### src/rtl/wb_rr_arbiter_pkg.sv
// Shared state encoding and arbitration helper for the two-master Wishbone round-robin arbiter.
package wb_rr_arbiter_pkg;

  typedef enum logic [1:0] {
    ARB_IDLE  = 2'd0,
    ARB_BUSY  = 2'd1,
    ARB_ABORT = 2'd2
  } arb_state_e;

  localparam int WDOG_W = 16;

  // A lone requester wins; on a tie the master that did not own the bus last time wins.
  function automatic logic [1:0] rr_pick(input logic req0, input logic req1, input logic last);
    logic [1:0] pick;
    if (req0 && req1) pick = last ? 2'b01 : 2'b10;
    else              pick = {req1, req0};
    return pick;
  endfunction

endpackage

### src/rtl/wb_arb_watchdog.sv
// Slave-response watchdog: counts consecutive stalled strobe cycles and flags expiry.
// Present only when WB_ARB_TIMEOUT_EN is defined.
`ifdef WB_ARB_TIMEOUT_EN
module wb_arb_watchdog
  import wb_rr_arbiter_pkg::*;
#(
  parameter int TIMEOUT = 255
) (
  input  logic i_clk,
  input  logic i_rst_n,
  input  logic i_active,
  input  logic i_resp,
  output logic o_expire
);

  localparam logic [WDOG_W-1:0] THRESH = WDOG_W'(TIMEOUT - 1);

  logic [WDOG_W-1:0] wdog_q, wdog_d;

  // Saturates at all-ones; the threshold is always reached first for legal TIMEOUT values.
  always_comb begin
    wdog_d = wdog_q;
    if (!i_active || i_resp)              wdog_d = '0;
    else if (wdog_q != {WDOG_W{1'b1}})    wdog_d = wdog_q + 1'b1;
  end

  always_ff @(posedge i_clk or negedge i_rst_n) begin
    if (!i_rst_n) wdog_q <= '0;
    else          wdog_q <= wdog_d;
  end

  assign o_expire = i_active & ~i_resp & (wdog_q == THRESH);

endmodule
`endif

### src/rtl/wb_rr_arbiter.sv
// Two-master round-robin Wishbone arbiter with burst passthrough.
// Define WB_ARB_TIMEOUT_EN to add the slave-response watchdog and ABORT state.
module wb_rr_arbiter
  import wb_rr_arbiter_pkg::*;
#(
  parameter int ADDR_W  = 24,
  parameter int DATA_W  = 16,
  parameter int SEL_W   = 2,
  parameter int TIMEOUT = 255
) (
  input  logic              i_clk,
  input  logic              i_rst_n,
  input  logic              m0_cyc,
  input  logic              m0_stb,
  input  logic              m0_we,
  input  logic [ADDR_W-1:0] m0_adr,
  input  logic [DATA_W-1:0] m0_o_dat,
  input  logic [SEL_W-1:0]  m0_sel,
  input  logic              m0_4_burst,
  input  logic              m0_8_burst,
  output logic              m0_ack,
  output logic              m0_err,
  input  logic              m1_cyc,
  input  logic              m1_stb,
  input  logic              m1_we,
  input  logic [ADDR_W-1:0] m1_adr,
  input  logic [DATA_W-1:0] m1_o_dat,
  input  logic [SEL_W-1:0]  m1_sel,
  input  logic              m1_4_burst,
  input  logic              m1_8_burst,
  output logic              m1_ack,
  output logic              m1_err,
  output logic              o_wb_cyc,
  output logic              o_wb_stb,
  output logic              o_wb_we,
  output logic [ADDR_W-1:0] o_wb_adr,
  output logic [DATA_W-1:0] o_wb_o_dat,
  output logic [SEL_W-1:0]  o_wb_sel,
  output logic              o_wb_4_burst,
  output logic              o_wb_8_burst,
  input  logic              i_wb_ack,
  input  logic              i_wb_err,
  output logic [1:0]        o_grant,
  output logic [1:0]        o_dbg_state
);

  arb_state_e state_q, state_d;
  logic [1:0] grant_q, grant_d;
  logic       last_q, last_d;
  logic [1:0] pick;
  logic       own1, own_cyc, own_stb, busy;
  logic       resp_ack, resp_err, abort_pulse;

  assign own1    = grant_q[1];
  assign own_cyc = own1 ? m1_cyc : m0_cyc;
  assign own_stb = own1 ? m1_stb : m0_stb;
  assign busy    = (state_q == ARB_BUSY);
  assign pick    = rr_pick(m0_cyc, m1_cyc, last_q);

`ifdef WB_ARB_TIMEOUT_EN
  logic expire, abort_q, abort_d;

  wb_arb_watchdog #(.TIMEOUT(TIMEOUT)) u_wdog (
    .i_clk    (i_clk),
    .i_rst_n  (i_rst_n),
    .i_active (busy & own_stb),
    .i_resp   (i_wb_ack | i_wb_err),
    .o_expire (expire)
  );

  // One-cycle error to the owner on the edge that enters ABORT.
  assign abort_d     = busy & own_cyc & expire;
  assign abort_pulse = abort_q;

  always_ff @(posedge i_clk or negedge i_rst_n) begin
    if (!i_rst_n) abort_q <= 1'b0;
    else          abort_q <= abort_d;
  end
`else
  logic unused_timeout;
  assign unused_timeout = (TIMEOUT > 1);
  assign abort_pulse    = 1'b0;
`endif

  always_comb begin
    state_d = state_q;
    grant_d = grant_q;
    last_d  = last_q;
    case (state_q)
      ARB_IDLE: begin
        if (m0_cyc || m1_cyc) begin
          grant_d = pick;
          last_d  = pick[1];
          state_d = ARB_BUSY;
        end
      end
      ARB_BUSY: begin
        if (!own_cyc) begin
          state_d = ARB_IDLE;
          grant_d = 2'b00;
        end
`ifdef WB_ARB_TIMEOUT_EN
        else if (expire) begin
          state_d = ARB_ABORT;
        end
`endif
      end
`ifdef WB_ARB_TIMEOUT_EN
      ARB_ABORT: begin
        if (!own_cyc) begin
          state_d = ARB_IDLE;
          grant_d = 2'b00;
        end
      end
`endif
      default: begin
        state_d = ARB_IDLE;
        grant_d = 2'b00;
      end
    endcase
  end

  always_ff @(posedge i_clk or negedge i_rst_n) begin
    if (!i_rst_n) begin
      state_q <= ARB_IDLE;
      grant_q <= 2'b00;
      last_q  <= 1'b1;
    end else begin
      state_q <= state_d;
      grant_q <= grant_d;
      last_q  <= last_d;
    end
  end

  // Owner's signals pass straight through; cyc/stb only while BUSY so ABORT drops the bus.
  always_comb begin
    o_wb_cyc     = 1'b0;
    o_wb_stb     = 1'b0;
    o_wb_we      = 1'b0;
    o_wb_adr     = '0;
    o_wb_o_dat   = '0;
    o_wb_sel     = '0;
    o_wb_4_burst = 1'b0;
    o_wb_8_burst = 1'b0;
    if (state_q != ARB_IDLE) begin
      o_wb_cyc     = busy & own_cyc;
      o_wb_stb     = busy & own_stb;
      o_wb_we      = own1 ? m1_we      : m0_we;
      o_wb_adr     = own1 ? m1_adr     : m0_adr;
      o_wb_o_dat   = own1 ? m1_o_dat   : m0_o_dat;
      o_wb_sel     = own1 ? m1_sel     : m0_sel;
      o_wb_4_burst = own1 ? m1_4_burst : m0_4_burst;
      o_wb_8_burst = own1 ? m1_8_burst : m0_8_burst;
    end
  end

  assign resp_ack = busy & i_wb_ack;
  assign resp_err = (busy & i_wb_err) | abort_pulse;

  assign m0_ack = grant_q[0] & resp_ack;
  assign m0_err = grant_q[0] & resp_err;
  assign m1_ack = grant_q[1] & resp_ack;
  assign m1_err = grant_q[1] & resp_err;

  assign o_grant     = grant_q;
  assign o_dbg_state = state_q;

endmodule

### config.mk
export PLATFORM = ihp-sg13g2
export DESIGN_NAME = wb_rr_arbiter
export DESIGN_NICKNAME = d
export VERILOG_FILES = /design/src/rtl/wb_rr_arbiter_pkg.sv /design/src/rtl/wb_arb_watchdog.sv /design/src/rtl/wb_rr_arbiter.sv
export SDC_FILE = /design/constraint.sdc
export NUM_CORES = 1
export LEC_CHECK = 0
export BUFFER_PORTS_ARGS = -buffer_cell sg13g2_buf_2
export CAP_MARGIN = 20
export CORE_UTILIZATION = 38
export DETAILED_ROUTE_END_ITERATION = 8
export MAX_ROUTING_LAYER = Metal4
export PLACE_DENSITY = 0.88
export SLEW_MARGIN = 15
export SYNTH_ARGS = -nofsm -noshare
export SYNTH_HDL_FRONTEND = slang
export SYNTH_SLANG_ARGS = --single-unit
export TNS_END_PERCENT = 50
### constraint.sdc
create_clock -name i_clk -period 1.6 [get_ports i_clk]
set_input_delay 0.24 -clock i_clk [delete_from_list [all_inputs] [get_ports i_clk]]
set_output_delay 0.24 -clock i_clk [all_outputs]
set_load 0.02 [all_outputs]
==> results of run 1 <==
==> power breakdown <==
group | total (mW) | internal [mW] | switching, mW
Combinational | 0.975 | 0.519 | 0.456
Sequential | 0.199 | 0.176 | 0.0229
Clock | 0.0585 | 0.0365 | 0.0220
Total | 1.23 | 0.732 | 0.500
==> cells in the final DEF, fill, tap and decap left out <==
cell type	instances
nor2_1	2
and3_1	4
inv_1	1
buf_2	157
nand2_1	1
a21o_1	2
and2_1	47
nand2b_1	3
dfrbpq_1	4
buf_1	13
a21oi_1	2
nand3_1	1
o21ai_1	2
mux2_1	47
tielo	1
nor2b_1	1
==> final cells by class <==
class	count	area [sq um]	area share [%]
timing repair buffer	167	1491	46.81
multi-input combinational	112	1459	45.79
sequential	4	196.0	6.150
clock buffer	3	27.22	0.8542
tie	1	7.258	0.2278
inverter	1	5.443	0.1708
==> metal layers <==
metal   GRT usage, %  up-vias  part of all wire, %
Metal3         13.35       12                   43
Metal5             -        -                    0
Metal4             0        0                 0.34
Metal2         22.97      562                   57
Metal1             -      755                    -
==> cells by family after synthesis <==
kind of cell / Yosys count
compound gates: 6
buf+inv: 15
flops: 4
mux: 47
other cells: 1
simple gates: 59
==> how the worst max path moves through the flow <==
stage | from | end | slack (ns) | cells past startpoint
global route | o_grant[1] | o_wb_o_dat[12] | 0.18 | 5
global placement | o_grant[1] | o_wb_o_dat[7] | 0.45 | 5
CTS | o_grant[1] | o_wb_o_dat[12] | 0.25 | 5
finish | o_grant[1] | o_wb_o_dat[12] | 0.27 | 5
detailed placement | o_grant[1] | o_wb_o_dat[12] | 0.40 | 5
floorplan | o_grant[1] | o_wb_adr[12] | 0.59 | 5
==> flip-flops by register name (all words and copies together) (netlist names) <==
signal       count
o_dbg_state      1
last_q           1
o_grant          2
==> qor.txt, run 1 <==
worst setup margin = 0.2714 ns
Final Hold Vio Count = 0
CTS tree = built
share of layout cells above drive strength 1 = 54.51%
Compound-Gate Fraction of Synth Area = 3.350%
synth top area cells = mux2_1 46%, and2_1 23%, dfrbpq_1 11%
worst hold margin = 0.3043 ns
remaining global-route overflow = 0
Critical Path RT = 1.36 ns
# Taps = 0
worst-path cell chain = buf_2 -> buf_1 -> mux2_1 -> and2_1 -> buf_2
clk buf depth = 2
final instance area = 3186 sq um
post-synthesis xor/xnor area fraction = 0%
Max Freq = 0.7527 GHz
slowest library cell on the worst path = dfrbpq_1
worst slack at placement = 0.4043 ns
Metal4 Routed Length = 25 um
post-synthesis mux area share = 46.31%
Area after DPL = 3159 sq um
vias in the first global route = 1418
Top Ports = 153
CP peak stage delay = 0.24 ns
WL Metal3 = 3123 um
Critical Path Sink Type = output pin
n_diodes = 0
Critical Setup Path Class = flop to output pin
# resized after CTS = 0
RSZ-0062 raised after global routing = no
Filler cells = 268
min Tclk post-route = 1.329 ns
1st-pass router iterations = 4
initial antenna violation count = 0
final worst-path cycle share = 83.04%
reg2reg start = o_grant[1]
reg2reg end = o_grant[0]
die area = 10940 sq um
Final HPWL DP = 6650 um
R2R cell count = 4
# clock sinks = 4
Slew HR = 90.89%
Seq/Total Area, Yosys = 10.64%
maximum VDD drop = 0.002308 V
syn_area_per_cell = 13.95 sq um
Cells after Synth = 132
largest family of logic cells by synthesized area = multiplexers
share of the synthesized area in the top cell type = 46.31%
Clock Root Buffer = buf_2
first-pass GRT wire length = 10370 um
antenna viol nets, final = 0
Core Region = 4703 sq um
fin util = 67.75%
area leader, netlist = mux2_1
ys flop type = dfrbpq_1
Simple-Gate Fraction of Synth Area = 29.56%
Layout area overhead = 73.01%
total chip power = 1.232 mW
max-fanout violation count = 0
Placer Congestion = 0.7481
dpl cells = 285
Skew-Pair Late Insertion Delay = 0.13 ns
cts bufs inserted = 3
Mapped Area = 1842 sq um
Routed WL per cell = 25.41 um
Syn. warnings = 1
Hold WC Path Type = input port to asynchronous set/reset pin
CTS Hold Buffers Added = 0
WP buf/inv = 3
Clk pin slew, worst setup/hold paths = 0.03 ns
post-CTS setup buffers = 0
DRT Wirelength = 7318 um
setup TNS = 0 ns
#FFs+latches synth = 4
GRT Util Overall = 12.24%
worst-margin pin slew = 0.2285 ns
Metal2 wire length = 4170 um
count of final setup violators = 0
Pleak = 117.2 nW
Die Ht = 104.6 um
CTS H-tree lvls = 1
non-filler instance count after layout = 288
crit path launch type = flop
Critical Path AT = 1.09 ns
FF-to-FF setup slack = 0.65 ns
Post-Syn Nets = 230
initial drt markers = 42
PwrDens = 386.8 nW/um^2
drc violations = 0
critical path peak fanout = 7
via count = 1329
row cnt = 18
most frequent cells after synthesis = 47 x and2_1, 47 x mux2_1, 7 x buf_1
CP top delay family = buffers and inverters
Final Net Count = 388
pin count of the biggest net entering global routing = 9
Die X = 104.6 um
max_cap viols = 0
initial core utilization = 39.16%
via/cell ratio = 4.615
Crit path top cell by count = buf_2
Port Buf Inserts = 151
Setup Skew = 0.002193 ns
max-slew violations = 0
status = finished clean
Distinct cells, synth = 18
No activity file was read; power rests on OpenSTA's default activity.
==> run 2, diff against run 1 <==
--- a/config.mk
+++ b/config.mk
@@ -7,10 +7,10 @@
 export LEC_CHECK = 0
 export BUFFER_PORTS_ARGS = -buffer_cell sg13g2_buf_2
 export CAP_MARGIN = 20
-export CORE_UTILIZATION = 38
+export CORE_UTILIZATION = 32
 export DETAILED_ROUTE_END_ITERATION = 8
 export MAX_ROUTING_LAYER = Metal4
-export PLACE_DENSITY = 0.88
+export PLACE_DENSITY = 0.79
 export SLEW_MARGIN = 15
 export SYNTH_ARGS = -nofsm -noshare
 export SYNTH_HDL_FRONTEND = slang
==> constraint.sdc (replaced) <==
create_clock -name i_clk -period 1.1 [get_ports i_clk]
set_input_delay 0.165 -clock i_clk [delete_from_list [all_inputs] [get_ports i_clk]]
set_output_delay 0.165 -clock i_clk [all_outputs]
set_load 0.02 [all_outputs]
==> run 2 against run 1 <==
Count of clock-buffer cells in the layout did not move. Clock power rose by 150%. Combinational power rose by 57%. Final cell count rose by 2.1%. Die area rose by 12%. Non-clock buffer count rose by 6. Critical path type unchanged. Largest cell class unchanged.
==> qor.txt, run 2 (synthesis gave the netlist of run 1 again) <==
count of final setup violators = 0 (unchanged)
Skew-Pair Late Insertion Delay = 0.16 ns (was 0.13 ns)
antenna viol nets, final = 0 (unchanged)
Final Hold Vio Count = 0 (unchanged)
total chip power = 1.961 mW (was 1.232 mW)
max-fanout violation count = 0 (unchanged)
status = finished clean (unchanged)
Core Region = 5412 sq um (was 4703 sq um)
Area after DPL = 3235 sq um (was 3159 sq um)
1st-pass router iterations = 4 (unchanged)
area of the multi-input gates = 1459 sq um (unchanged)
initial antenna violation count = 0 (unchanged)
Die Ht = 110.9 um (was 104.6 um)
Die X = 110.9 um (was 104.6 um)
Critical Setup Path Class = flop to output pin (unchanged)
R2R cell count = 5 (was 4)
Setup Skew = 0.0002048 ns (was 0.002193 ns)
Final HPWL DP = 6685 um (was 6650 um)
Largest register FFs = 2 (unchanged)
Final Net Count = 394 (was 388)
CTS tree = built (unchanged)
Pleak = 156.9 nW (was 117.2 nW)
Clk pin slew, worst setup/hold paths = 0.03 ns (about the same)
commonest cells after routing, fill and taps aside = 160 x buf_2, 47 x mux2_1, 47 x and2_1, 9 x buf_1 (was 157 x buf_2, 47 x mux2_1, 47 x and2_1, 13 x buf_1)
critical path peak fanout = 8 (was 7)
initial drt markers = 31 (was 42)
final instance area = 3324 sq um (was 3186 sq um)
row cnt = 19 (was 18)
CTS H-tree lvls = 1 (unchanged)
Layout area overhead = 80.49% (was 73.01%)
Filler cells = 323 (was 268)
GRT busiest layer = Metal2 (unchanged)
Critical Path Sink Type = output pin (unchanged)
RSZ-0062 raised after global routing = yes (was no)
drc violations = 0 (unchanged)
initial core utilization = 34.03% (was 39.16%)
maximum VDD drop = 0.006986 V (was 0.002308 V)
Critical Path AT = 0.90 ns (was 1.09 ns)
clk buf depth = 2 (unchanged)
share of layout cells above drive strength 1 = 57.14% (was 54.51%)
Top Ports = 153 (unchanged)
die area = 12290 sq um (was 10940 sq um)
vias in the first global route = 1463 (was 1418)
worst hold margin = 0.2047 ns (was 0.3043 ns)
max-slew violations = 0 (unchanged)
PwrDens = 589.9 nW/um^2 (was 386.8 nW/um^2)
GRT Metal3 Usage = 12.18% (was 13.35%)
max_cap viols = 0 (unchanged)
pin count of the biggest net entering global routing = 9 (unchanged)
Max Freq = 0.9384 GHz
Reg area = 197.8 sq um (was 196.0 sq um)
first-pass GRT wire length = 10580 um (was 10370 um)
most common library cell in the layout ignoring fill and taps = buf_2 (unchanged)
Hold WC Path Type = input port to flop (was input port to asynchronous set/reset pin)
CTS Hold Buffers Added = 0 (unchanged)
final worst-path cycle share = 96.88%
min Tclk post-route = 1.066 ns
via count = 1368 (was 1329)
cell count of the worst hold path = 3
Routed WL per cell = 25.06 um (was 25.41 um)
Critical Path RT = 0.94 ns (was 1.36 ns)
cts bufs inserted = 3 (unchanged)
n_diodes = 0 (unchanged)
DRT Wirelength = 7369 um (was 7318 um)
remaining global-route overflow = 0 (unchanged)
Slew HR = 95.11% (was 90.89%)
global routing Metal2 resource utilization = 20.53% (was 22.97%)
crit path launch type = flop (unchanged)
# clock sinks = 4 (unchanged)
GRT Util Overall = 11.03% (was 12.24%)
fin util = 61.41% (was 67.75%)
Placer Congestion = 0.7446 (was 0.7481)
worst-margin pin slew = 0.1226 ns (was 0.2285 ns)
via/cell ratio = 4.653 (was 4.615)
Port Buf Inserts = 151 (unchanged)
Metal4 usage = 0% (unchanged)
Clock Root Buffer = buf_4 (was buf_2)
# Taps = 0 (unchanged)
[run 2: path summary, 6_finish.rpt]
kind | from | to | slack (ns)
max in group asynchronous | i_rst_n | last_q | 0.87
min in group asynchronous | i_rst_n | o_grant[0] | 0.21
worst max-delay path | o_grant[1] | o_wb_o_dat[6] | 0.03
worst min-delay path | m0_cyc | o_dbg_state[0] | 0.20
worst min register to register | last_q | last_q | 0.32
worst max register to register | o_dbg_state[0] | o_grant[0] | 0.25
[run 2: power breakdown]
group / internal [mW] / switching [mW] / total, mW
Sequential: 0.258 / 0.0292 / 0.287
Combinational: 0.855 / 0.674 / 1.53
Clock: 0.0990 / 0.0452 / 0.144
Total: 1.21 / 0.748 / 1.96
[run 2: area by class of cell]
class                   count  share of cell area (%)
flip-flops and latches      4                   5.950
repair buffers            173                   48.47
multi-input cells         112                   43.89
inverters                   1                  0.1638
tie cells                   1                  0.2183
clock buffers               3                   1.310
[run 2: through the flow]
stage               setup TNS [ns]  instances  setup slack, ns
floorplan                        0        132           0.1625
detailed placement               0        291           0.1185
finish                           0        294          0.03431
global placement                 0        291           0.1381
CTS                     -0.0005451        294       -0.0005451
global route              -0.01141        294        -0.003562
[run 2: layer usage]
layer   up-vias  routed length, um
Metal5        -                  0
Metal4        0                 60
Metal3       18               3179
Metal2      582               4130
Metal1      768                  -
[run 2: critical path, cell delays in order (launching register included)]
cell	delay, ns
dfrbpq_2	0.20
buf_8	0.09
buf_2	0.11
mux2_1	0.17
and2_1	0.08
buf_2	0.10
[run 2: timing repair]
| action | 4_1_cts | 5_1_grt |
|---|---|---|
| setup buffers | 0 | 0 |
| gates resized for setup | 9 | 4 |
| setup endpoints to repair | 44 | 45 |
==> run 3, diff against run 2 <==
--- a/config.mk
+++ b/config.mk
@@ -10,7 +10,7 @@
 export CORE_UTILIZATION = 32
 export DETAILED_ROUTE_END_ITERATION = 8
 export MAX_ROUTING_LAYER = Metal4
-export PLACE_DENSITY = 0.79
+export PLACE_DENSITY = 0.84
 export SLEW_MARGIN = 15
 export SYNTH_ARGS = -nofsm -noshare
 export SYNTH_HDL_FRONTEND = slang
==> run 3 against run 2 <==
Clock skew about the same. Global-route usage down 0.60 points. Critical path type unchanged. Critical path depth is the same. Sequential share of layout area down 0.067 points. Highest routed layer unchanged. Setup slack improved by 0.0084 ns. Wire length down 3.1%. Count of clock-buffer cells in the layout is the same. Final cell count down 0.68%.
==> qor.txt, run 3 (synthesis gave the netlist of run 1 again) <==
dpl cells = 289 (was 291)
fin util = 62.69% (was 61.41%)
DRT Wirelength = 7138 um (was 7369 um)
critical path peak fanout = 8 (unchanged)
Slew HR = 94.74% (was 95.11%)
slowest library cell on the worst path = dfrbpq_2 (unchanged)
CTS tree = built (unchanged)
cts bufs inserted = 3 (unchanged)
Final Hold Vio Count = 0 (unchanged)
initial antenna violation count = 0 (unchanged)
Top Ports = 153 (unchanged)
1st-pass router iterations = 3 (was 4)
Routed WL per cell = 24.45 um (was 25.06 um)
clk buf depth = 2 (unchanged)
R2R cell count = 4 (was 5)
min Tclk post-route = 1.057 ns (was 1.066 ns)
share of layout cells above drive strength 1 = 58.56% (was 57.14%)
reg2reg start = o_grant[1] (was o_dbg_state[0])
CTS Hold Buffers Added = 0 (unchanged)
CP peak stage delay = 0.21 ns (was 0.20 ns)
Largest register FFs = 2 (unchanged)
worst slack at placement = 0.09743 ns (was 0.1185 ns)
GRT Util Overall = 10.43% (was 11.03%)
Critical Path Stages = 5 (unchanged)
RSZ-0062 raised after global routing = yes (unchanged)
Crit path top cell by count = buf_2 (unchanged)
worst-path cell chain = buf_8 -> buf_2 -> mux2_1 -> and2_1 -> buf_2 (unchanged)
max-slew violations = 0 (unchanged)
Filler cells = 323 (unchanged)
remaining global-route overflow = 0 (unchanged)
setup TNS = 0 ns (unchanged)
PwrDens = 597.4 nW/um^2 (was 589.9 nW/um^2)
worst-margin pin slew = 0.1318 ns (was 0.1226 ns)
max_cap viols = 0 (unchanged)
initial core utilization = 34.03% (unchanged)
Port Buf Inserts = 151 (unchanged)
worst setup margin = 0.04267 ns (was 0.03431 ns)
count of final setup violators = 0 (unchanged)
Hold WC Path Type = input port to asynchronous set/reset pin (was input port to flop)
Layout area overhead = 84.24% (was 80.49%)
Critical Path Sink Type = output pin (unchanged)
vias in the first global route = 1380 (was 1463)
Clk pin slew, worst setup/hold paths = 0.03 ns (about the same)
Skew-Pair Late Insertion Delay = 0.15 ns (was 0.16 ns)
via/cell ratio = 4.380 (was 4.653)
# Taps = 0 (unchanged)
Final HPWL DP = 6473 um (was 6685 um)
# clock sinks = 4 (unchanged)
first-pass GRT wire length = 10050 um (was 10580 um)
FF-to-FF setup slack = 0.25 ns (about the same)
final instance area = 3393 sq um (was 3324 sq um)
Critical Setup Path Class = flop to output pin (unchanged)
Clock Root Buffer = buf_4 (unchanged)
CP top delay family = buffers and inverters (unchanged)
Die Ht = 110.9 um (unchanged)
Core Region = 5412 sq um (unchanged)
non-filler instance count after layout = 292 (was 294)
Final Net Count = 392 (was 394)
Placer Congestion = 0.7593 (was 0.7446)
row cnt = 19 (unchanged)
max-fanout violation count = 0 (unchanged)
most common library cell in the layout ignoring fill and taps = buf_2 (unchanged)
Die X = 110.9 um (unchanged)
status = finished clean (unchanged)
WP buf/inv = 3 (unchanged)
via count = 1279 (was 1368)
reg2reg end = o_grant[0] (unchanged)
antenna viol nets, final = 0 (unchanged)
pin count of the biggest net entering global routing = 9 (unchanged)
initial drt markers = 57 (was 31)
Area after DPL = 3219 sq um (was 3235 sq um)
Pleak = 152.2 nW (was 156.9 nW)
crit path launch type = flop (unchanged)
Critical Path RT = 0.94 ns (about the same)
n_diodes = 0 (unchanged)
Setup Skew = 0.0002452 ns (was 0.0002048 ns)
CTS H-tree lvls = 1 (unchanged)
maximum VDD drop = 0.003272 V (was 0.006986 V)
Max Freq = 0.9458 GHz (was 0.9384 GHz)
die area = 12290 sq um (unchanged)
drc violations = 0 (unchanged)
Critical Path AT = 0.89 ns (was 0.90 ns)
commonest cells after routing, fill and taps aside = 156 x buf_2, 47 x mux2_1, 47 x and2_1, 9 x buf_8, 5 x buf_1 (was 160 x buf_2, 47 x mux2_1, 47 x and2_1, 9 x buf_1)
final worst-path cycle share = 96.12% (was 96.88%)
run 3: changes by cell type in the layout (fill, tap and decap cells not counted), sizes merged:
cell | before | now
buf | 176 | 174
run 3: power by group:
group	internal (mW)	switching, mW	total [mW]
Combinational	0.924	0.674	1.60
Sequential	0.260	0.0344	0.295
Clock	0.0988	0.0358	0.135
Total	1.28	0.744	2.03
run 3: repair_timing:
item | in CTS | in global routing
setup endpoints to repair | 30 | 39
setup buffers | 0 | 0
gates resized for setup | 8 | 15
run 3: layout make-up:
class | count | area, sq um | share of cell area [%]
repair buffers | 171 | 1678 | 49.47
multi-input cells | 112 | 1459 | 42.99
inverters | 1 | 5.443 | 0.1604
flip-flops and latches | 4 | 199.6 | 5.882
clock buffers | 3 | 43.55 | 1.283
tie cells | 1 | 7.258 | 0.2139
run 3: routing by layer:
metal   vias up  routed length, um  global-route usage [%]
Metal4        0                  2                       0
Metal2      510               4123                   19.67
Metal3        4               3012                   11.33
Metal1      765                  -                       -
Metal5        -                  0                       -
run 3: worst max-delay path by stage:
stage	start	endpoint	slack, ns
floorplan	o_grant[1]	o_wb_adr[12]	0.16
global placement	o_grant[1]	o_wb_adr[9]	0.12
detailed placement	o_grant[1]	o_wb_adr[0]	0.1
CTS	o_grant[1]	o_wb_adr[6]	0.005
global route	o_grant[1]	o_wb_stb	-0.005
finish	o_grant[1]	o_wb_adr[19]	0.04
run 3: stage by stage:
step           total power [mW]  hold WS [ns]
2_1_floorplan             1.284        0.2620
3_5_place_dp              1.754        0.3007
6_report                  2.027        0.2089
5_1_grt                   2.144        0.2117
3_3_place_gp              1.736        0.3022
4_1_cts                   1.937        0.2079
